`src/rtl/router_ctrl.sv`:
```
// Control block for the 1x3 packet router: header decode, FIFO write steering,
// upstream backpressure, parity/length check and per-output stall soft reset.
module router_ctrl #(
    parameter int unsigned SOFT_RST_CYCLES = 30
) (
    input  logic       clock,
    input  logic       resetn,
    input  logic [7:0] data_in,
    input  logic       pkt_valid,
    input  logic [2:0] fifo_full,
    input  logic [2:0] fifo_empty,
    input  logic [2:0] read_enb,
    output logic       busy,
    output logic [2:0] write_enb,
    output logic [7:0] fifo_din,
    output logic [1:0] dest,
    output logic       err,
    output logic [2:0] soft_reset
);

    localparam int unsigned CNT_W = $clog2(SOFT_RST_CYCLES + 1);
    localparam int unsigned LEN_W = 6;

    typedef enum logic [2:0] {
        DECODE,
        WAIT_EMPTY,
        LOAD_FIRST,
        LOAD_DATA,
        FULL_WAIT,
        LOAD_AFTER_FULL,
        CHECK
    } state_t;

    state_t           state_q, state_d;
    logic [7:0]       header_q, header_d;
    logic [7:0]       parity_q, parity_d;
    logic [7:0]       rx_parity_q, rx_parity_d;
    logic [7:0]       hold_q, hold_d;
    logic             hold_vld_q, hold_vld_d;
    logic [LEN_W-1:0] count_q, count_d;
    logic [1:0]       dest_q, dest_d;
    logic             err_q, err_d;

    logic [2:0][CNT_W-1:0] stall_cnt_q;
    logic [2:0]            sr_fire_c;
    logic [2:0]            soft_reset_q;
    logic [2:0]            dest_oh_c;
    logic                  abort_c;

    // A stall counter fires on the cycle it would reach SOFT_RST_CYCLES
    always_comb begin
        for (int i = 0; i < 3; i++) begin
            sr_fire_c[i] = !fifo_empty[i] && !read_enb[i] &&
                           (stall_cnt_q[i] == CNT_W'(SOFT_RST_CYCLES - 1));
        end
    end

    always_ff @(posedge clock) begin
        if (!resetn) begin
            stall_cnt_q  <= '0;
            soft_reset_q <= '0;
        end else begin
            soft_reset_q <= sr_fire_c;
            for (int i = 0; i < 3; i++) begin
                if (fifo_empty[i] || read_enb[i] || sr_fire_c[i])
                    stall_cnt_q[i] <= '0;
                else
                    stall_cnt_q[i] <= stall_cnt_q[i] + CNT_W'(1);
            end
        end
    end

    assign dest_oh_c = 3'b001 << dest_q;
    assign abort_c   = sr_fire_c[dest_q] && (state_q != DECODE);

    always_ff @(posedge clock) begin
        if (!resetn) begin
            state_q     <= DECODE;
            header_q    <= '0;
            parity_q    <= '0;
            rx_parity_q <= '0;
            hold_q      <= '0;
            hold_vld_q  <= 1'b0;
            count_q     <= '0;
            dest_q      <= '0;
            err_q       <= 1'b0;
        end else begin
            state_q     <= state_d;
            header_q    <= header_d;
            parity_q    <= parity_d;
            rx_parity_q <= rx_parity_d;
            hold_q      <= hold_d;
            hold_vld_q  <= hold_vld_d;
            count_q     <= count_d;
            dest_q      <= dest_d;
            err_q       <= err_d;
        end
    end

    always_comb begin
        state_d     = state_q;
        header_d    = header_q;
        parity_d    = parity_q;
        rx_parity_d = rx_parity_q;
        hold_d      = hold_q;
        hold_vld_d  = hold_vld_q;
        count_d     = count_q;
        dest_d      = dest_q;
        err_d       = err_q;
        busy        = 1'b0;
        write_enb   = 3'b000;
        fifo_din    = 8'h00;

        case (state_q)
            DECODE: begin
                if (pkt_valid && (data_in[1:0] != 2'd3)) begin
                    header_d = data_in;
                    dest_d   = data_in[1:0];
                    parity_d = data_in;
                    count_d  = '0;
                    err_d    = 1'b0;
                    state_d  = fifo_empty[data_in[1:0]] ? LOAD_FIRST : WAIT_EMPTY;
                end
            end
            WAIT_EMPTY: begin
                busy = 1'b1;
                if (fifo_empty[dest_q])
                    state_d = LOAD_FIRST;
            end
            LOAD_FIRST: begin
                busy      = 1'b1;
                write_enb = dest_oh_c;
                fifo_din  = header_q;
                state_d   = LOAD_DATA;
            end
            LOAD_DATA: begin
                if (!fifo_full[dest_q]) begin
                    write_enb = dest_oh_c;
                    fifo_din  = data_in;
                    if (pkt_valid) begin
                        parity_d = parity_q ^ data_in;
                        count_d  = (&count_q) ? count_q : count_q + LEN_W'(1);
                    end else begin
                        rx_parity_d = data_in;
                        state_d     = CHECK;
                    end
                end else begin
                    // Byte is consumed into the hold register and replayed later
                    hold_d     = data_in;
                    hold_vld_d = pkt_valid;
                    state_d    = FULL_WAIT;
                end
            end
            FULL_WAIT: begin
                busy = 1'b1;
                if (!fifo_full[dest_q])
                    state_d = LOAD_AFTER_FULL;
            end
            LOAD_AFTER_FULL: begin
                busy      = 1'b1;
                write_enb = dest_oh_c;
                fifo_din  = hold_q;
                if (hold_vld_q) begin
                    parity_d = parity_q ^ hold_q;
                    count_d  = (&count_q) ? count_q : count_q + LEN_W'(1);
                    state_d  = LOAD_DATA;
                end else begin
                    rx_parity_d = hold_q;
                    state_d     = CHECK;
                end
            end
            CHECK: begin
                busy    = 1'b1;
                err_d   = (parity_q != rx_parity_q) || (count_q != header_q[7:2]);
                state_d = DECODE;
            end
            default: state_d = DECODE;
        endcase

        // Flushing the active output abandons the packet in flight
        if (abort_c) begin
            state_d     = DECODE;
            write_enb   = 3'b000;
            fifo_din    = 8'h00;
            hold_d      = '0;
            hold_vld_d  = 1'b0;
            parity_d    = parity_q;
            rx_parity_d = rx_parity_q;
            count_d     = count_q;
            err_d       = err_q;
        end
    end

    assign dest       = dest_q;
    assign err        = err_q;
    assign soft_reset = soft_reset_q;

endmodule

```
`config.mk`:
```
export PLATFORM = ihp-sg13g2
export DESIGN_NAME = router_ctrl
export DESIGN_NICKNAME = d
export VERILOG_FILES = /design/src/rtl/router_ctrl.sv
export SDC_FILE = /design/constraint.sdc
export NUM_CORES = 1
export LEC_CHECK = 0
export ABC_AREA = 1
export BUFFER_PORTS_ARGS = -buffer_cell sg13g2_buf_2
export CELL_PAD_IN_SITES_DETAIL_PLACEMENT = 0
export CELL_PAD_IN_SITES_GLOBAL_PLACEMENT = 1
export CORE_MARGIN = 20
export CORE_UTILIZATION = 47
export CTS_BUF_LIST = sg13g2_buf_2 sg13g2_buf_4 sg13g2_buf_8
export DETAILED_ROUTE_END_ITERATION = 10
export GPL_TIMING_DRIVEN = 0
export PLACE_DENSITY = 0.92
export SETUP_SLACK_MARGIN = 0.3
export SYNTH_ARGS = -nofsm -noshare
export SYNTH_HDL_FRONTEND = slang
export SYNTH_SLANG_ARGS = --single-unit
```
`constraint.sdc`:
```
create_clock -name clock -period 1.3 [get_ports clock]
set_input_delay 0.26 -clock clock [delete_from_list [all_inputs] [get_ports clock]]
set_output_delay 0.26 -clock clock [all_outputs]
set_load 0.05 [all_outputs]
```
==> impl_metrics.tcl, run 1 <==
set metrics [dict create \
    cp-end-kind "output pin" \
    cts_tree "built" \
    crit_type "flop to output pin" \
    syn_inst 496 \
    num_rows 30 \
    reg2reg_slack_ns -0.33 \
    grt_usage 0.0830 \
    grt_max_degree 17 \
    syn_to_final_growth_pct 45.0 \
    finalPower_mw 7.84 \
    start_util 0.496 \
    rsz0062_at_grt "true" \
    cp_top_family "buffers and inverters" \
    ctsRootBufferMaster "buf_4" \
    htree_levels 4 \
    hold_viol_final 0 \
    postRouteWirelength_um 15700 \
    synth_area_leaders "dfrbpq_1 (45%), nand2_1 (10%), nor2_1 (8.9%)" \
    relSlewSlack 0.889 \
    grt_overflow_total 0 \
    wl_metal3_um 6310 \
    path_cells "buf_8 > nor2_2 > nand2_2 > nand3_1 > buf_4 > nor2_2 > buf_8 > a221oi_1 > nor2_2 > buf_8" \
    worst-path-stages 10 \
    max-cap-violations 0 \
    die_h_um 159 \
    first_pass_iters 4 \
    cp.arrival_ns 1.45 \
    pin_count 38 \
    fin_hold_ws_ns 0.117 \
    ys_types 29 \
    post-place-ws_ns -0.533 \
    num_vias 3763 \
    clock_latency_ns 0.34 \
    antenna_found_initial 0 \
    slowest_stage "a221oi_1" \
    diodes 0 \
    drv_fanout 1 \
    leakage_nw 317 \
    fin_crit_sh 1.31 \
    synth_top_area_frac 0.448 \
    irDropWorstVdd_uv 13300 \
    grt_pass1_wl_um 23900 \
    cts_sinks 61 \
    clk_pin_slew_ns 0.03 \
    p_per_area_nw_per_um2 810 \
    slew_viol_final 0 \
    synth_ff_type "dfrbpq_1" \
    numCtsBuffers 17 \
    routabilityCongestion 0.501 \
    syn-cell-area_sq_um 6670 \
    reg2regPathDepth 19 \
    fin_setup_tns_ns -9.72 \
    min_period_ns 1.71 \
    well_tap_count 0 \
    max_stage_delay_ns 0.20 \
    die-area_sq_um 25300 \
    nets 691 \
    ant_nets 0 \
    final_util 0.720 \
    reg2reg_to "rx_parity_q[3]" \
    wl_metal4_um 777 \
    synth_commonest_cells "nand2_1 (94), nor2_1 (82), dfrbpq_1 (61)" \
    hold_path_class "primary input to flop" \
    syn_avg_cell_area_sq_um 13.5 \
    synth_seq_cells 61 \
    clk_path_buf_depth 2 \
    yosysSeqAreaShare 0.448 \
    path_max_fanout 7 \
    violations "max-fanout violations, negative setup slack" \
    critPathRequiredTime_ns 1.04 \
    tightest_slew_ns 0.279 \
    portBuffers 36 \
    layout-drive-gt1-share 0.339 \
    drtIter0Drc 232 \
    crit_end "fifo_din[1]" \
    yosys.area.top_type "dfrbpq_1" \
    grt_pass1_vias 3769 \
    via_per_inst 5.50 \
    setup_viol 41 \
    hpwl_um 11100 \
    crit_start "header_q[0]" \
    fin_skew_ns 0.00977 \
    start_kind "flop" \
    yosys_warnings 1 \
    clock.fmax_mhz 586 \
    path_buf_inv 4 \
    outcome "finished, violations left" \
    core_region_area_sq_um 13400 \
    hold_buffers 0 \
    synth.most_common_cell "nand2_1" \
    fin_ws_ns -0.406 \
    timing.rr.start "header_q[0]" \
    hold_start "data_in[4]" \
    drc 0 \
    dieWidth_um 159 \
    wl_per_cell_um 22.9 \
    wl_metal2_um 8580 \
]
[placed cells by master, fill, tap and decap left out]
master     n
inv_8      4
buf_8     49
nand3_1   16
nand2_1   58
nand3b_1   2
o21ai_1   26
dfrbpq_1  54
nor2b_1    7
a21oi_1   25
buf_16     9
nor3_2     7
nor4_1     1
a21o_1     1
nor2b_2    3
inv_2      2
a21oi_2   23
buf_4      4
dfrbpq_2   7
inv_1     51
a221oi_1   3
inv_4      5
buf_1     33
a22oi_1    7
nand2_2   43
nor2_2    23
nor3_1    17
nor4_2     3
nand2b_2   1
xor2_1     3
xnor2_1   14
buf_2     49
nand2b_1   6
tiehi     61
nand4_1    5
nor2_1    62
[report_power, final]
part,total [mW],internal [mW],switching (mW)
combinational,3.02,1.45,1.57
clock,1.71,1.11,0.602
sequential,3.11,2.98,0.131
total,7.84,5.53,2.31
[flip-flops by register name, summed over array words and instances (netlist names)]
register	count
stall_cnt_q	15
header_q	8
hold_q	8
parity_q	8
rx_parity_q	8
count_q	6
soft_reset	3
state_q	3
err	1
hold_vld_q	1
[per-stage QoR]
step | cells | instance area, sq um
2_1_floorplan | 556 | 7310
3_3_place_gp | 592 | 7640
3_5_place_dp | 608 | 7750
4_1_cts | 677 | 9420
5_1_grt | 684 | 9670
6_report | 684 | 9670
[layer usage]
metal	share of wire	GRT usage	up-vias
Metal1	-	-	1946
Metal4	0.050	0.00374	2
Metal5	0.0015	0	-
Metal2	0.55	0.217	1690
Metal3	0.40	0.123	125
[layout make-up]
cell class                      instances  area [sq um]
Tie cell                               61           443
Clock inverter                          3          16.3
Inverter                               59           403
Timing Repair Buffer                   96          1450
Clock buffer                           29           501
Multi-Input combinational cell        356          3510
Sequential cell                        61          3000
Buffer                                 19           357
Fill cell                             620          3770
[cells by family after synthesis]
group | share of synthesized area
AOI/OAI and AO/OA | 0.120
xor gates and xnor gates | 0.0370
other | 0.00109
and+or+nand+nor | 0.306
buffers and inverters | 0.0878
DFF | 0.448
[repair_timing]
action / 4_1_cts / 5_1_grt
setup endpoints to repair: 54 / 57
pin swaps: 36 / 20
resized for setup: 141 / 36
cloned: 0 / 0
setup buffers: 37 / 7
[how the worst min path moves through the flow]
stage,slack (ns),to,cells past startpoint
finish,0.12,hold_q[4],3
global route,0.09,hold_q[4],3
CTS,0.11,hold_q[4],3
detailed placement,0.28,stall_cnt_q[0],1
global placement,0.27,stall_cnt_q[5],1
floorplan,0.26,stall_cnt_q[0],1
[tightest hold or removal path: stages]
cell	delay, ns
buf_2	0.08
nand2_2	0.04
a21oi_1	0.04
Power figures use the tool's default switching activity.
==> run 2, diff against run 1 <==
- CORE_ASPECT_RATIO: unset -> 0.75
==> run 2 against run 1 <==
Effect of this change: the flow still finishes with violations (max-fanout violations, negative setup slack); via count is 1.4% higher; sequential share of layout area hardly changed; cell area is 0.23% higher; clock power hardly changed; clock skew is 0.0027 ns lower; setup slack better by 0.011 ns; fmax is 0.63% higher; sequential power hardly changed; critical path depth stayed put; first-iteration DRC count is 16% higher; hold slack better by 0.012 ns; register-to-register slack hardly changed; critical endpoint is now fifo_din[7].
==> impl_metrics.tcl, run 2 (synthesis results as in run 1) <==
set metrics [dict create \
    outcome "finished, violations left" \
    violations "max-fanout violations, negative setup slack" \
    clk_pin_slew_ns 0.04 \
    grt_pass1_vias 3855 \
    instances_no_fill 684 \
    clock_latency_ns 0.33 \
    post-place-ws_ns -0.516 \
    routabilityCongestion 0.509 \
    pin_count 38 \
    grt_max_degree 17 \
    start_kind "flop" \
    critPathRequiredTime_ns 1.04 \
    diodes 0 \
    num_vias 3817 \
    crit_type "flop to output pin" \
    largest_reg_flops 15 \
    well_tap_count 0 \
    portBuffers 36 \
    hpwl_um 11400 \
    setup_viol 40 \
    fin_setup_tns_ns -10.58 \
    cp.arrival_ns 1.44 \
    via_per_inst 5.58 \
    final_util 0.719 \
    fin_crit_sh 1.30 \
    layout_common_cells "tiehi (61), nand2_1 (59), nor2_1 (58), dfrbpq_1 (52), inv_1 (51)" \
    relSlewSlack 0.893 \
    hold_viol_final 0 \
    start_util 0.495 \
    fill_cells 607 \
    clk_path_buf_depth 2 \
    drv_fanout 1 \
    nets 691 \
    path_max_fanout 7 \
    irDropWorstVdd_uv 13000 \
    core_region_area_sq_um 13500 \
    ctsRootBufferMaster "buf_4" \
    die_h_um 143 \
    max-cap-violations 0 \
    syn_to_final_growth_pct 45.3 \
    wl_per_cell_um 24.0 \
    dieWidth_um 178 \
    slew_viol_final 0 \
    layout_commonest_cell "tiehi" \
    antenna_found_initial 0 \
    tightest_slew_ns 0.269 \
    grt_pass1_wl_um 24300 \
    drtIter0Drc 269 \
    num_rows 26 \
    first_pass_iters 4 \
    place_inst 608 \
    cp-end-kind "output pin" \
    grt_overflow_total 0 \
    drc 0 \
    min_period_ns 1.70 \
    htree_levels 4 \
    clock.fmax_mhz 590 \
    cts_sinks 61 \
    grt_usage 0.0863 \
    hold_path_class "primary input to flop" \
    postRouteWirelength_um 16400 \
    p_per_area_nw_per_um2 813 \
    hold_buffers 0 \
    rsz0062_at_grt "true" \
    top_register "stall_cnt_q" \
    ant_nets 0 \
    layout-drive-gt1-share 0.344 \
    leakage_nw 322 \
    multi_input_area_sq_um 3500 \
    fin_skew_ns 0.00711 \
    numCtsBuffers 17 \
    seq_area_sq_um 3000 \
    die-area_sq_um 25400 \
    cts_tree "built" \
    fin_ws_ns -0.396 \
]
run 2: stage by stage:
| stage | instance area [sq um] | hold WS, ns | power (mW) |
|---|---|---|---|
| finish | 9700 | 0.129 | 7.88 |
| global route | 9700 | 0.110 | 8.19 |
| CTS | 9200 | 0.120 | 7.52 |
| detailed placement | 7750 | 0.278 | 5.14 |
| global placement | 7640 | 0.275 | 5.04 |
| floorplan | 7310 | 0.259 | 4.61 |
run 2: cell type report:
cell class	count	area share
inverters	59	0.0419
repair buffers	96	0.151
multi-input cells	356	0.361
clock inverters	3	0.00168
tie cells	61	0.0457
clock buffers	29	0.0516
flip-flops and latches	61	0.310
plain buffers	19	0.0369
run 2: layer usage:
metal	share of wire	wire length, um	global-route usage	up-vias
Metal1	-	-	-	1954
Metal2	0.51	8310	0.207	1731
Metal3	0.45	7320	0.146	130
Metal4	0.046	756	0	2
Metal5	0.00043	7	0	-
run 2: timing repair:
| item | in CTS | in global routing |
|---|---|---|
| pin swaps | 24 | 28 |
| setup buffers | 36 | 8 |
| setup endpoints to repair | 54 | 58 |
| resized for setup | 106 | 73 |
run 2: final timing paths:
path | to | cells after the start | startpoint | slack [ns]
hold / removal | hold_q[4] | 3 | data_in[4] | 0.13
setup / recovery | fifo_din[7] | 10 | header_q[0] | -0.40
hold reg to reg | stall_cnt_q[5] | 1 | stall_cnt_q[5] | 0.29
setup reg to reg | count_q[0] | 17 | header_q[0] | -0.33
run 2: worst max-delay path, stage by stage, from the launching register on:
cell,delay [ns]
dfrbpq_2,0.20
buf_8,0.09
nor2_2,0.07
nand2_1,0.06
nand3_1,0.05
buf_4,0.10
nor2_2,0.04
buf_8,0.08
a221oi_1,0.20
nor2_2,0.10
buf_8,0.11
run 2: report_power, final:
part	internal (mW)	switching, mW
combinational	1.45	1.59
clock	1.11	0.613
sequential	2.98	0.135
==> run 3, diff against run 2 <==
--- a/config.mk
+++ b/config.mk
@@ -8,13 +8,11 @@
 export ABC_AREA = 1
 export BUFFER_PORTS_ARGS = -buffer_cell sg13g2_buf_2
-export CELL_PAD_IN_SITES_DETAIL_PLACEMENT = 0
-export CELL_PAD_IN_SITES_GLOBAL_PLACEMENT = 1
 export CORE_ASPECT_RATIO = 0.75
 export CORE_MARGIN = 20
-export CORE_UTILIZATION = 47
+export CORE_UTILIZATION = 49
 export CTS_BUF_LIST = sg13g2_buf_2 sg13g2_buf_4 sg13g2_buf_8
 export DETAILED_ROUTE_END_ITERATION = 10
 export GPL_TIMING_DRIVEN = 0
-export PLACE_DENSITY = 0.92
+export PLACE_DENSITY = 0.78
 export SETUP_SLACK_MARGIN = 0.3
 export SYNTH_ARGS = -nofsm -noshare
==> constraint.sdc (replaced) <==
create_clock -name clock -period 1.3 [get_ports clock]
set_input_delay 0.26 -clock clock [delete_from_list [all_inputs] [get_ports clock]]
set_output_delay 0.26 -clock clock [all_outputs]
set_load 0.01 [all_outputs]
==> run 3 against run 2 <==
Effect of this change: the run still ends with max-fanout violations, negative setup slack unresolved; power is 1.4% higher; non-clock buffer count is 39 higher; die area is 3.1% lower; wire length is 24% higher; largest power group is now combinational logic; core utilization is 3.3 points higher; sequential power hardly changed; fmax is 12% lower; sequential share of layout area is 0.79 points lower; largest cell class unchanged.
==> impl_metrics.tcl, run 3 (synthesis results as in run 1) <==
set metrics [dict create \
    p_per_area_nw_per_um2 805 \
    syn_to_final_growth_pct 48.7 \
    relSlewSlack 0.876 \
    drc 0 \
    reg2reg_slack_ns -0.62 \
    htree_levels 4 \
    hold_start "data_in[3]" \
    clk_pin_slew_ns 0.03 \
    wl_per_cell_um 28.0 \
    rsz0062_at_grt "true" \
    drtIter0Drc 366 \
    via_per_inst 6.15 \
    hpwl_um 11600 \
    num_vias 4449 \
    wl_metal2_um 9670 \
    grt_max_degree 17 \
    die_h_um 141 \
    path_max_fanout 7 \
    routabilityCongestion 0.495 \
    wl_metal4_um 2840 \
    hold_path_class "primary input to flop" \
    grt_usage 0.0943 \
    violations "max-fanout violations, negative setup slack" \
    layout_common_cells "nand2_1 (69), buf_2 (64), tiehi (61), buf_1 (60), nor2_1 (57)" \
    setup_viol 46 \
    numCtsBuffers 17 \
    crit_start "header_q[0]" \
    largest_reg_flops 15 \
    fin_setup_tns_ns -21.66 \
    core_region_area_sq_um 13200 \
    hold_viol_final 0 \
    cts_sinks 61 \
    cp-end-kind "output pin" \
    clk_path_buf_depth 2 \
    ctsRootBufferMaster "buf_4" \
    slew_viol_final 0 \
    clock_latency_ns 0.33 \
    first_pass_iters 5 \
    drv_fanout 1 \
    layout_commonest_cell "nand2_1" \
    cp.arrival_ns 1.67 \
    start_util 0.505 \
    diodes 0 \
    die-area_sq_um 24700 \
    fin_ws_ns -0.627 \
    num_rows 26 \
    crit_end "write_enb[2]" \
    pin_count 38 \
    place_inst 608 \
    nets 730 \
    outcome "finished, violations left" \
    critPathRequiredTime_ns 1.04 \
    min_period_ns 1.93 \
    ant_nets 0 \
    cts_tree "built" \
    start_kind "flop" \
    timing.rr.start "header_q[0]" \
    fin_skew_ns 0.00566 \
    antenna_found_initial 0 \
    leakage_nw 298 \
    finalPower_mw 7.99 \
    clock.fmax_mhz 519 \
    portBuffers 36 \
    crit_type "flop to output pin" \
    layout-drive-gt1-share 0.331 \
    hold_buffers 0 \
    grt_pass1_vias 3978 \
    tightest_slew_ns 0.311 \
    top_register "stall_cnt_q" \
    well_tap_count 0 \
    grt_overflow_total 0 \
    instances_no_fill 723 \
    postRouteWirelength_um 20300 \
    wl_metal3_um 7660 \
    finalInstanceArea_sq_um 9920 \
    irDropWorstVdd_uv 10900 \
    grt_pass1_wl_um 26200 \
    placed_cell_area_sq_um 7740 \
    reg2reg_to "count_q[2]" \
    max-cap-violations 0 \
    fin_crit_sh 1.48 \
    dieWidth_um 175 \
    final_util 0.751 \
    reg2regPathDepth 18 \
]
## run 3: critical path, stage by stage (launching register included)
cell      delay, ns
dfrbpq_2       0.19
buf_8          0.08
buf_1          0.07
buf_2          0.08
inv_4          0.04
nand3_1        0.11
nand3_1        0.08
buf_4          0.11
nor2_2         0.06
buf_8          0.09
nor3_2         0.23
nor4_2         0.09
buf_2          0.10
## run 3: worst min-delay path by stage
stage | end | slack (ns) | cells past startpoint
6_report | hold_q[3] | 0.13 | 3
5_1_grt | hold_q[7] | 0.12 | 3
4_1_cts | hold_q[3] | 0.11 | 3
3_5_place_dp | stall_cnt_q[5] | 0.28 | 1
3_3_place_gp | stall_cnt_q[0] | 0.27 | 1
2_1_floorplan | stall_cnt_q[0] | 0.26 | 1
## run 3: metal layers
metal,GRT usage,share of wire
Metal5,0,0.0048
Metal3,0.135,0.38
Metal4,0.00771,0.14
Metal2,0.252,0.48
## run 3: repair_timing
action,CTS,global route
gates cloned,0,0
pin swaps,28,43
setup buffers,57,26
setup endpoints to repair,52,56
gates resized for setup,87,75
## run 3: final cells by class
cell class              count  area (sq um)
flip-flops and latches     61          3000
repair buffers            135          1740
tie cells                  61           443
plain buffers              19           325
clock inverters             3          16.3
multi-input cells         356          3500
clock buffers              29           501
fillers                   538          3280
inverters                  59           401
## run 3: per-stage QoR
| step | hold WS (ns) | worst slack, ns |
|---|---|---|
| floorplan | 0.259 | 0.143 |
| global placement | 0.275 | -0.105 |
| detailed placement | 0.281 | -0.475 |
| CTS | 0.113 | -0.320 |
| global route | 0.119 | -0.687 |
| finish | 0.133 | -0.627 |
## run 3: power breakdown
part | switching [mW] | internal (mW)
combinational | 1.65 | 1.50
sequential | 0.147 | 2.97
clock | 0.603 | 1.11
